<file path="src/rtl/ysyx_22040237_fetch_seq_ctrl_if.sv">
// Instruction-memory fetch channel between the sequencer (master) and the memory (slave).
// Request is level-held until the response; no backpressure on the response side.
interface ysyx_22040237_fetch_seq_ctrl_if;
  logic        imem_req;
  logic [31:0] imem_addr;
  logic        imem_rvalid;
  logic [31:0] imem_rdata;

  modport master (
    output imem_req,
    output imem_addr,
    input  imem_rvalid,
    input  imem_rdata
  );

  modport slave (
    input  imem_req,
    input  imem_addr,
    output imem_rvalid,
    output imem_rdata
  );
endinterface

</file>
<file path="src/rtl/ysyx_22040237_fetch_seq_ctrl.sv">
// Multi-cycle fetch/execute sequencer: owns the PC, fetches from variable-latency memory,
// opens a one-cycle execute window per instruction and halts on ebreak or fetch timeout.
module ysyx_22040237_fetch_seq_ctrl #(
  parameter logic [31:0] RESET_PC = 32'h8000_0000,
  parameter int unsigned TIMEOUT  = 255
) (
  input  logic                                 clk,
  input  logic                                 rst,
  input  logic                                 start,
  ysyx_22040237_fetch_seq_ctrl_if.master       imem,
  output logic [31:0]                          inst,
  output logic                                 exec_en,
  output logic [31:0]                          pc,
  input  logic [31:0]                          next_pc,
  input  logic                                 inst_ebreak,
  output logic                                 rf_wr_gate,
  output logic                                 halted,
  output logic                                 fetch_err,
  output logic [63:0]                          retire_cnt
);

  typedef enum logic [1:0] {
    IDLE  = 2'd0,
    FETCH = 2'd1,
    EXEC  = 2'd2,
    HALT  = 2'd3
  } state_t;

  localparam logic [31:0] NOP_INST = 32'h0000_0013;
  // Last wait count at which a missing response is still tolerated.
  localparam logic [7:0]  WAIT_LAST = 8'(TIMEOUT - 1);

  state_t     state;
  logic [7:0] wait_cnt;

  always_ff @(posedge clk or negedge rst) begin
    if (!rst) begin
      state      <= IDLE;
      pc         <= RESET_PC;
      inst       <= NOP_INST;
      fetch_err  <= 1'b0;
      retire_cnt <= 64'd0;
      wait_cnt   <= 8'd0;
    end else begin
      unique case (state)
        IDLE, HALT: begin
          if (start) begin
            state      <= FETCH;
            pc         <= RESET_PC;
            retire_cnt <= 64'd0;
            fetch_err  <= 1'b0;
            wait_cnt   <= 8'd0;
          end
        end
        FETCH: begin
          // A response in the same cycle the budget runs out still wins.
          if (imem.imem_rvalid) begin
            inst     <= imem.imem_rdata;
            wait_cnt <= 8'd0;
            state    <= EXEC;
          end else if (wait_cnt == WAIT_LAST) begin
            fetch_err <= 1'b1;
            wait_cnt  <= 8'd0;
            state     <= HALT;
          end else begin
            wait_cnt <= wait_cnt + 8'd1;
          end
        end
        EXEC: begin
          retire_cnt <= retire_cnt + 64'd1;
          if (inst_ebreak) begin
            state <= HALT;
          end else begin
            pc    <= next_pc;
            state <= FETCH;
          end
        end
        default: state <= IDLE;
      endcase
    end
  end

  // Control outputs are pure state decodes so no input reaches them combinationally.
  assign imem.imem_req  = (state == FETCH);
  assign imem.imem_addr = pc;
  assign exec_en        = (state == EXEC);
  assign rf_wr_gate     = (state == EXEC);
  assign halted         = (state == HALT);

endmodule

</file>
<file path="src/flat_wrapper.sv">
// flat-port wrapper written by rule: the top's interface ports become plain ports
module ysyx_22040237_fetch_seq_ctrl_flat 
#(
  parameter logic [31:0] RESET_PC = 32'h8000_0000,
  parameter int unsigned TIMEOUT  = 255
)
  (clk, rst, start, inst, exec_en, pc, next_pc, inst_ebreak, rf_wr_gate, halted, fetch_err, retire_cnt, imem_imem_req, imem_imem_addr, imem_imem_rvalid, imem_imem_rdata);
  ysyx_22040237_fetch_seq_ctrl_if imem_i ();
  input  logic clk;
  input  logic rst;
  input  logic start;
  output logic [31:0] inst;
  output logic exec_en;
  output logic [31:0] pc;
  input  logic [31:0] next_pc;
  input  logic inst_ebreak;
  output logic rf_wr_gate;
  output logic halted;
  output logic fetch_err;
  output logic [63:0] retire_cnt;
  output wire logic [$bits(imem_i.imem_req)-1:0] imem_imem_req;
  output wire logic [$bits(imem_i.imem_addr)-1:0] imem_imem_addr;
  input wire logic [$bits(imem_i.imem_rvalid)-1:0] imem_imem_rvalid;
  input wire logic [$bits(imem_i.imem_rdata)-1:0] imem_imem_rdata;
  assign imem_imem_req = imem_i.imem_req;
  assign imem_imem_addr = imem_i.imem_addr;
  assign imem_i.imem_rvalid = imem_imem_rvalid;
  assign imem_i.imem_rdata = imem_imem_rdata;
  ysyx_22040237_fetch_seq_ctrl #(.RESET_PC(RESET_PC), .TIMEOUT(TIMEOUT)) u_core (.clk(clk), .rst(rst), .start(start), .imem(imem_i), .inst(inst), .exec_en(exec_en), .pc(pc), .next_pc(next_pc), .inst_ebreak(inst_ebreak), .rf_wr_gate(rf_wr_gate), .halted(halted), .fetch_err(fetch_err), .retire_cnt(retire_cnt));
endmodule
</file>
<file path="config.mk">
export PLATFORM = asap7
export DESIGN_NAME = ysyx_22040237_fetch_seq_ctrl_flat
export DESIGN_NICKNAME = d
export VERILOG_FILES = /design/src/rtl/ysyx_22040237_fetch_seq_ctrl_if.sv /design/src/rtl/ysyx_22040237_fetch_seq_ctrl.sv /design/src/flat_wrapper.sv
export SDC_FILE = /design/constraint.sdc
export NUM_CORES = 1
export LEC_CHECK = 0
export BUFFER_PORTS_ARGS = -buffer_cell BUFx2_ASAP7_75t_R
export CAP_MARGIN = 30
export CORE_MARGIN = 1.5
export CORE_UTILIZATION = 25
export CORNER = TC
export DETAILED_ROUTE_END_ITERATION = 7
export PLACE_DENSITY = 0.55
export SLEW_MARGIN = 10
export SYNTH_ARGS = -nofsm -noshare
export SYNTH_HDL_FRONTEND = slang
export SYNTH_SLANG_ARGS = --single-unit
</file>
<file path="constraint.sdc">
# times in ps, capacitances in fF
create_clock -name clk -period 1080 [get_ports clk]
set_input_delay 162 -clock clk [delete_from_list [all_inputs] [get_ports clk]]
set_output_delay 162 -clock clk [all_outputs]
set_load 5 [all_outputs]
</file>
; ---- After elaboration in Yosys (flattened, before gate mapping)
; Cells that the tools add are included.
[word_totals]
ff_bits = 139
input_bits = 69
word_cells = 45
[classes]
n_addsub = 2
n_eq_ne = 9
muxes = 18
n_reduce_logical = 10
[op_table]
columns = cell, n
row1 = case mux 64 bit (2 select lines), 1
row2 = adder 64 x 1 -> 64 bit (second input constant), 1
row3 = two-way mux 32 bit, 2
row4 = two-way mux 64 bit, 1
row5 = case mux 32 bit (2 select lines), 1
row6 = two-way mux 8 bit, 3
row7 = case mux 8 bit (2 select lines), 1
row8 = adder 8 x 1 -> 8 bit (second input constant), 1
row9 = equality test 8 bit (second input constant), 1
row10 = two-way mux 2 bit, 4
row11 = AND reduction 2 bit, 4
row12 = != test 2 bit (second input constant), 3
row13 = case mux 2 bit (3 select lines), 1
row14 = equality test 2 bit (second input constant), 2
row15 = AND reduction 4 bit, 1
row16 = nonzero test 2 bit, 2
row17 = two-way mux 1 bit, 3
row18 = != test 3 x 1 -> 1 bit (second input constant), 1
row19 = AND reduction 3 bit, 1
row20 = equality test 2 x 1 -> 1 bit (second input constant), 1
row21 = logical NOT 2 bit, 1
row22 = != test 2 x 1 -> 1 bit (second input constant), 1
row23 = case mux 1 bit (2 select lines), 1
row24 = OR reduction 2 bit, 1

; ---- Longest topological paths before layout
; Gate-level depths: netlist (run 1).
[depth]
ltp_word = 4
depth_mapped = 9

; ---- Worst setup path before layout (run 1)
; OpenSTA, ideal clock, no wires.
[synth_path]
path_type = register -> output
start = reg u_core.state[1]
end = out rf_wr_gate
t_arrival_ps = 306.0
required_time_ps = 918.0
setup_slack_ps = 612.0
path_stages_with_launch = 7
path_buffers = 3
path_cell_list = DFFASRHQNx1 > INVx1 > NAND2x1 > INVx1 > BUFx2 > BUFx2 > BUFx2
[synth_between]
elab_chain_cells = 1
[synth_lines]
columns = item, line
row1 = "start, declared", ysyx_22040237_fetch_seq_ctrl.sv:33  ; state_t state;
row2 = "start signal, assigned", ysyx_22040237_fetch_seq_ctrl.sv:38  ; state <= IDLE;
row3 = "start signal, assigned", ysyx_22040237_fetch_seq_ctrl.sv:48  ; state <= FETCH;
row4 = "start signal, assigned", ysyx_22040237_fetch_seq_ctrl.sv:60  ; state <= EXEC;
row5 = equality test 2 bit, --
row6 = "end, declared", flat_wrapper.sv:17  ; output logic rf_wr_gate;
; No other way between the ends.

; ---- Worst setup path in the final report (run 1)
[layout_path]
start = reg u_core.state[1]
end = out exec_en
[layout_between]
elab_chain_cells = 1
[layout_lines]
columns = item, line
row1 = equality test 2 bit, ysyx_22040237_fetch_seq_ctrl.sv:86  ; assign exec_en = (state == EXEC);
row2 = "end, declared", flat_wrapper.sv:13  ; output logic exec_en;
; No other way between the ends.

==> flow_summary.toml, run 1 <==
[status]
outcome = "finished, final reports clean"

[critical_path]
path_buf_inv = 3
required_ps = 918
end_kind = "output pin"
crit_family = "buffers and inverters"
crit_fanout = 42
max_stage_delay_ps = 81
path_class = "flip-flop to output pin"
cp-start-kind = "flip-flop"
cp_slowest_cell = "INVx2"
path_cells = "INVx1 > NAND2x1 > INVx2 > BUFx2"
worstPathArrival_ps = 394

[routing]
route.detailed.drc = 0
vias_per_cell = 6.70
vias = 8519
drt_iter0_drc = 158
ant_nets = 0
firstDrtPassIters = 4
m4_wirelength_um = 328
wl_m2_um = 1230
wl_m3_um = 1370
drt_wl_total_um = 3090
wl_per_cell_um = 2.43

[floorplan]
die_w_um = 23.8
initial_core_util = 0.254
rows = 76
io_pins = 234
dieArea_um2 = 566
core_um2 = 426
die_h_um = 23.8

[clock_tree]
cts_root_buffer = "BUFx4"
clock_sinks = 139
insertion_delay_ps = 92
numCtsBuffers = 17
cts_resized = 0
postCtsSetupBuffers = 0
ctsHtreeMaxLevel = 4
postCtsHoldBufs = 0
clkSlewWorstSetupHoldPaths_ps = 17
cts_tree = "done"
cts.path.max_buffers = 2

[yosys]
synth_ff_type = "DFFASRHQNx1"
synth.avg_cell_area_um2 = 0.138
synth_seq_cells = 139
ys_types = 29
yosys_warnings = 1
syn-cell-area_um2 = 108
synth-async-reset-ratio = 1.00
syn_inst = 785
synth-seq-area-share = 0.488

[timing]
hold_viol = 0
fmaxAchievable_mhz = 1800
worst_pin_slew_ps = 210
finalCriticalPeriod_ps = 556
relSlewSlack = 0.344
fin_crit_sh = 0.515
postLayoutSetupSlackWorst_ps = 524
rsz0062_at_grt = "false"
setup_tns_ps = 0
maxSlewViolCount = 0
skew_ps = 10.3
setup_violations = 0
holdWs_ps = 56.2

[finish]
nFillCells = 2057
drive_above_1_share = 0.308
diodes = 0
final_cell_mix = "BUFx2, INVx1, DFFASRHQNx1, TIEHIx1, AO21x1"
nets = 1176
mostFrequentLayoutCell = "BUFx2"
area_growth_pct = 26.4

[global_routing]
grt_max_degree = 89
grt_pass1_vias = 7724
grt_overflow = 0
grt_first_pass_wirelength_um = 4580
grt_usage = 0.0649

[flow_run]
drv_cap = 0

[power]
power_per_cell_area_mw_per_mm2 = 4770
ir_drop_v = 0.00251
p_leak_uw = 0.0966

[worst_hold_path]
hp-class = "flip-flop to flip-flop"

[place]
hpwlAfterDp_um = 2280
post-place-ws_ps = 564
gp_congestion = 0.540
io_buffers = 233
-- state kept, by name, summed over array words and instances (netlist names) --
signal                 cells
u_core.retire_cnt         64
u_core.imem.imem_addr     32
u_core.inst               32
u_core.wait_cnt            8
u_core.fetch_err           1
u_core.state               2
-- per-layer routing --
metal	up-vias	GRT usage	share of wire
M7	-	0	0
M6	0	0	0
M5	0	0.0221	0.051
M4	128	0.0261	0.11
M3	564	0.122	0.44
M2	4694	0.150	0.40
M1	3133	-	-
-- synth_stat cells, types with 4 or more instances --
cell / instances / area (µm²)
BUFx2: 68 / 4.96
OR2x2: 14 / 1.22
AND2x2: 16 / 1.40
NOR2x1: 47 / 4.11
OR4x1: 52 / 5.31
DFFASRHQNx1: 139 / 52.7
AO21x1: 63 / 5.51
XNOR2x2: 6 / 0.962
AOI22x1: 5 / 0.729
NAND2x1: 18 / 1.57
OA211x2: 4 / 0.467
OR5x1: 17 / 1.98
AOI21x1: 20 / 2.33
AND3x1: 15 / 1.31
OA21x2: 31 / 3.16
NOR3x1: 5 / 0.802
AO22x1: 31 / 4.07
INVx1: 140 / 6.12
OR3x1: 56 / 4.90
OAI21x1: 19 / 2.22
-- per-stage QoR --
step / instance area [µm²] / utilization / cells / total power (µW)
floorplan: 114 / - / 923 / 434
global placement: 131 / 0.307 / 1240 / 499
detailed placement: 131 / 0.307 / 1240 / 501
CTS: 137 / 0.321 / 1272 / 659
global route: 137 / 0.321 / 1272 / 678
finish: 137 / 0.321 / 1272 / 652
-- final cells by class --
class	count	area, µm²	share of cell area
clock buffer	21	4.13	0.0302
multi-input combinational	434	44.0	0.322
inverter	140	6.14	0.0449
tie	139	6.08	0.0445
clock inverter	11	1.84	0.0134
sequential	139	52.7	0.386
tap	152	4.43	0.0324
timing repair buffer	236	17.3	0.127
-- power breakdown --
part | switching [µW] | internal (µW)
logic | 205 | 107
clock network | 71.2 | 85.5
registers | 22.6 | 160
total | 299 | 353
-- path summary, 6_finish.rpt --
| check | from | end | slack [ps] | cells after the start |
|---|---|---|---|---|
| max in group asynchronous | rst | u_core.inst[0] | 796 | 2 |
| max | u_core.state[1] | exec_en | 524 | 4 |
| min in group asynchronous | rst | u_core.retire_cnt[14] | 99 | 1 |
| min | u_core.retire_cnt[62] | u_core.retire_cnt[62] | 56 | 1 |
| min reg2reg | u_core.retire_cnt[62] | u_core.retire_cnt[62] | 56 | 1 |
| max reg2reg | u_core.state[0] | u_core.imem.imem_addr[13] | 621 | 4 |
-- cell families after synthesis --
kind of cell,Yosys count,synth area share
AND/OR/NAND/NOR,243,0.212
buffers and inverters,211,0.105
AO/OA/AOI/OAI,181,0.181
flip-flops,139,0.488
XOR/XNOR,7,0.0104
adder cells (fa/ha/maj),3,0.00364
other,1,0.000405
-- worst register-to-register path: stages (launching register included) --
cell and delay (ps):
DFFASRHQNx1 104, INVx1 45, MAJx2 109, AO21x1 115, AO22x1 67
(Power assumes the default switching activity.)
==> run 2, diff against run 1 <==
clock period = 540 ps   (was 1080 ps; I/O delays follow)
==> flow_summary.toml, run 2 (synthesized netlist as in run 1, its figures left out) <==
[status]
outcome = "finished, final reports clean"

[finish]
largest-register = "u_core.retire_cnt"
mostFrequentLayoutCell = "BUFx2"
nets = 1180
drive_above_1_share = 0.310
diodes = 0
final_cell_mix = "BUFx2, INVx1, DFFASRHQNx1, TIEHIx1, AO21x1"
final_cells = 1276
nFillCells = 2056
largest_reg_flops = 64
area_growth_pct = 26.0

[global_routing]
grt_usage = 0.0650
grt_first_pass_wirelength_um = 4570
grt_pass1_vias = 7820
grt_overflow = 0
grt_max_degree = 74

[floorplan]
die_h_um = 23.8
die_w_um = 23.8
rows = 76
core_um2 = 426
initial_core_util = 0.254
io_pins = 234
dieArea_um2 = 566

[clock_tree]
cts_resized = 0
insertion_delay_ps = 87
postCtsSetupBuffers = 0
postCtsHoldBufs = 0
cts_tree = "done"
clkSlewWorstSetupHoldPaths_ps = 16
clock_sinks = 139
numCtsBuffers = 17
cts.path.max_buffers = 2
ctsHtreeMaxLevel = 4
cts_root_buffer = "BUFx4"

[critical_path]
cp-start-kind = "flip-flop"
worstPathArrival_ps = 519
crit_fanout = 43
rr_startpoint = "u_core.state[1]"
r2r_setup_slack_ps = 100
startpoint = "u_core.state[1]"
rr_worst_depth = 5
r2r-end = "u_core.imem.imem_addr[18]"
worstSetupEndpoint = "u_core.imem.imem_addr[18]"
end_kind = "flip-flop"
required_ps = 619
path_class = "flip-flop to flip-flop"

[timing]
postLayoutSetupSlackWorst_ps = 99.8
fin_crit_sh = 0.815
worst_pin_slew_ps = 249
skew_ps = 6.28
rsz0062_at_grt = "false"
relSlewSlack = 0.223
setup_tns_ps = 0
finalCriticalPeriod_ps = 440
setup_violations = 0
hold_viol = 0
maxSlewViolCount = 0
fmaxAchievable_mhz = 2270
holdWs_ps = 8.72

[routing]
drt_iter0_drc = 216
vias = 8732
m4_wirelength_um = 355
firstDrtPassIters = 4
ant_nets = 0
wl_m2_um = 1210
vias_per_cell = 6.84
wl_per_cell_um = 2.43
drt_wl_total_um = 3100
route.detailed.drc = 0
wl_m3_um = 1370

[power]
finalPower_uw = 1280
p_leak_uw = 0.0968
power_per_cell_area_mw_per_mm2 = 9390
ir_drop_v = 0.00405

[place]
post-place-ws_ps = 128
io_buffers = 233
gp_congestion = 0.545
dp_cells = 1243
hpwlAfterDp_um = 2310

[worst_hold_path]
hp-class = "primary input to asynchronous set/reset pin"

[flow_run]
drv_cap = 0
## run 2: cell types whose count changed in the layout (fill, tap and decap cells not counted), sizes merged
| cell | delta |
|---|---|
| BUF | +3 |
| CKINVDC | -3 |
| INV | +4 |
## run 2: final cells by class
cell class | count | area (µm²) | area share
clock buffer | 20 | 3.72 | 0.0273
clock inverter | 12 | 1.11 | 0.00814
inverter | 140 | 6.14 | 0.0451
multi-input combinational | 434 | 44.0 | 0.323
sequential | 139 | 52.7 | 0.387
tap | 152 | 4.43 | 0.0325
tie | 139 | 6.08 | 0.0446
timing repair buffer | 240 | 18.0 | 0.132
## run 2: report_power, final
| group | leakage [µW] | internal (µW) | switching, µW | total, µW |
|---|---|---|---|---|
| Sequential | 0.0210 | 321 | 44.4 | 365 |
| Combinational | 0.0691 | 215 | 412 | 626 |
| Clock | 0.00680 | 152 | 135 | 288 |
| Total | 0.0968 | 688 | 591 | 1280 |
## run 2: how the worst min path moves through the flow
| stage | to | slack, ps | cells after the start | startpoint |
|---|---|---|---|---|
| after floorplan | u_core.imem.imem_addr[31] | 54 | 0 | rst |
| after global placement | u_core.retire_cnt[62] | 56 | 1 | u_core.retire_cnt[62] |
| after detailed placement | u_core.retire_cnt[62] | 57 | 1 | u_core.retire_cnt[62] |
| after CTS | u_core.imem.imem_addr[0] | 6 | 2 | next_pc[0] |
| after global routing | u_core.retire_cnt[0] | 2 | 1 | rst |
| final | u_core.retire_cnt[0] | 9 | 1 | rst |
## run 2: worst max-delay path: stages (launching register included)
cell and delay, ps:
DFFASRHQNx1 78, INVx1 42, NAND2x1 32, BUFx3 64
NOR2x1 113, AO22x1 60
## run 2: layer usage
layer / GRT usage / vias to the layer above / share of wire
M5: 0.0232 / 2 / 0.054
M1: - / 3141 / -
M2: 0.151 / 4839 / 0.39
M4: 0.0263 / 139 / 0.11
M3: 0.120 / 611 / 0.44
M7: 0 / - / 0
M6: 0 / 0 / 0
## run 2: metrics by stage
stage	instance area, µm²	utilization
final	136	0.320
after global routing	136	0.320
after CTS	136	0.319
after detailed placement	131	0.308
after global placement	131	0.308
after floorplan	114	-
==> run 3, diff against run 2 <==
PLACE_DENSITY = 0.56   (was 0.55)
clock period = 370 ps   (was 540 ps; I/O delays follow)
==> flow_summary.toml, run 3 (synthesized netlist as in run 1, its figures left out) <==
[finish]
drive_above_1_share = 0.404
area_growth_pct = 39.1
post-route-util = 0.353
nets = 1354
largest-register = "u_core.retire_cnt"
largest_reg_flops = 64
final_cell_mix = "BUFx2, INVx1, DFFASRHQNx1, TIEHIx1, AO21x1"
diodes = 0
mostFrequentLayoutCell = "BUFx2"

[critical_path]
worstPathArrival_ps = 441
path_class = "flip-flop to flip-flop"
r2r_setup_slack_ps = 7
required_ps = 448
crit_fanout = 8
end_kind = "flip-flop"
cp-start-kind = "flip-flop"

[timing]
maxSlewViolCount = 0
setup_tns_ps = 0
fmaxAchievable_mhz = 2760
rsz0062_at_grt = "false"
setup_violations = 0
relSlewSlack = 0.414
fin_crit_sh = 0.981
finalCriticalPeriod_ps = 363
hold_viol = 0
worst_pin_slew_ps = 187
skew_ps = 5.15

[clock_tree]
numCtsBuffers = 17
cts.path.max_buffers = 2
clkSlewWorstSetupHoldPaths_ps = 15
cts_tree = "done"
insertion_delay_ps = 86
clock_sinks = 139
cts_root_buffer = "BUFx4"
ctsHtreeMaxLevel = 4

[floorplan]
rows = 76
die_w_um = 23.8
dieArea_um2 = 566
initial_core_util = 0.254
io_pins = 234
die_h_um = 23.8
core_um2 = 426

[power]
p_int_uw = 1080
netSwitchingPower_uw = 871
power_per_cell_area_mw_per_mm2 = 13000
switching_share = 0.447
ir_drop_v = 0.00588
p_comb_frac = 0.507
clkPwrFrac = 0.224
power.share.sequential = 0.269
p_leak_uw = 0.117

[routing]
drt_iter0_drc = 193
ant_nets = 0
m4_wirelength_um = 354
wl_m3_um = 1530
firstDrtPassIters = 4
route.detailed.drc = 0
vias_per_cell = 6.56
vias = 9511
wl_per_cell_um = 2.26
wl_m2_um = 1250
drt_wl_total_um = 3280

[global_routing]
grt_overflow = 0
grt_first_pass_wirelength_um = 4870
grt_pass1_vias = 8542
grt_max_degree = 63
grt_usage = 0.0683

[place]
hpwlAfterDp_um = 2400
gp_congestion = 0.546
io_buffers = 233

[status]
outcome = "finished, final reports clean"

[flow_run]
drv_cap = 0

[worst_hold_path]
hp-class = "primary input to flip-flop"
-- run 3: metal layers --
layer  share of wire  global-route usage
M7                 0                   0
M6                 0                   0
M5             0.043              0.0216
M4              0.11              0.0248
M3              0.47               0.133
M2              0.38               0.156
-- run 3: power groups by stage --
stage | Clock [µW] | Sequential (µW) | Combinational [µW]
floorplan | 0 | 531 | 736
global placement | 0 | 534 | 951
detailed placement | 0 | 535 | 952
CTS | 449 | 525 | 979
global route | 464 | 530 | 1030
finish | 437 | 524 | 987
-- run 3: per-stage QoR --
stage                     std cells  setup slack (ps)  hold WS (ps)  area, µm²  total power [µW]
after floorplan                 923              8.46          28.8        114              1270
after global placement         1295              19.2          56.5        136              1480
after detailed placement       1295              16.3          56.7        136              1490
after CTS                      1424              3.49         0.119        148              1950
after global routing           1450              1.77        -0.142        150              2030
final                          1450              7.12          6.97        150              1950
-- run 3: final timing paths --
check	end	start	cells after the start
setup / recovery	u_core.retire_cnt[45]	u_core.retire_cnt[19]	6
hold / removal	u_core.imem.imem_addr[31]	next_pc[31]	4
max in group asynchronous	u_core.retire_cnt[28]	rst	3
hold reg to reg	u_core.retire_cnt[62]	u_core.retire_cnt[62]	1
setup reg to reg	u_core.retire_cnt[45]	u_core.retire_cnt[19]	6
min in group asynchronous	u_core.imem.imem_addr[26]	rst	2
-- run 3: cell type report --
type,instances,area [µm²]
clock buffers,24,4.42
clock inverters,8,0.700
fillers,2083,275
inverters,140,6.14
multi-input cells,434,44.1
flip-flops and latches,139,52.7
well taps,152,4.43
tie cells,139,6.08
repair buffers,414,31.8
-- run 3: repair_timing --
item | 4_1_cts | 5_1_grt
endpoints found under the hold margin | 89 | 26
hold buffers | 96 | 26
setup endpoints to repair | 1 | 1
setup buffers | 1 | 0
gates resized for setup | 2 | 5
-- run 3: critical path, stage by stage, from the launching register on --
cell         delay [ps]
DFFASRHQNx1          76
OR4x1                63
OR4x1                43
OR4x1                64
OR5x1                63
AO21x1               25
OA21x2               17
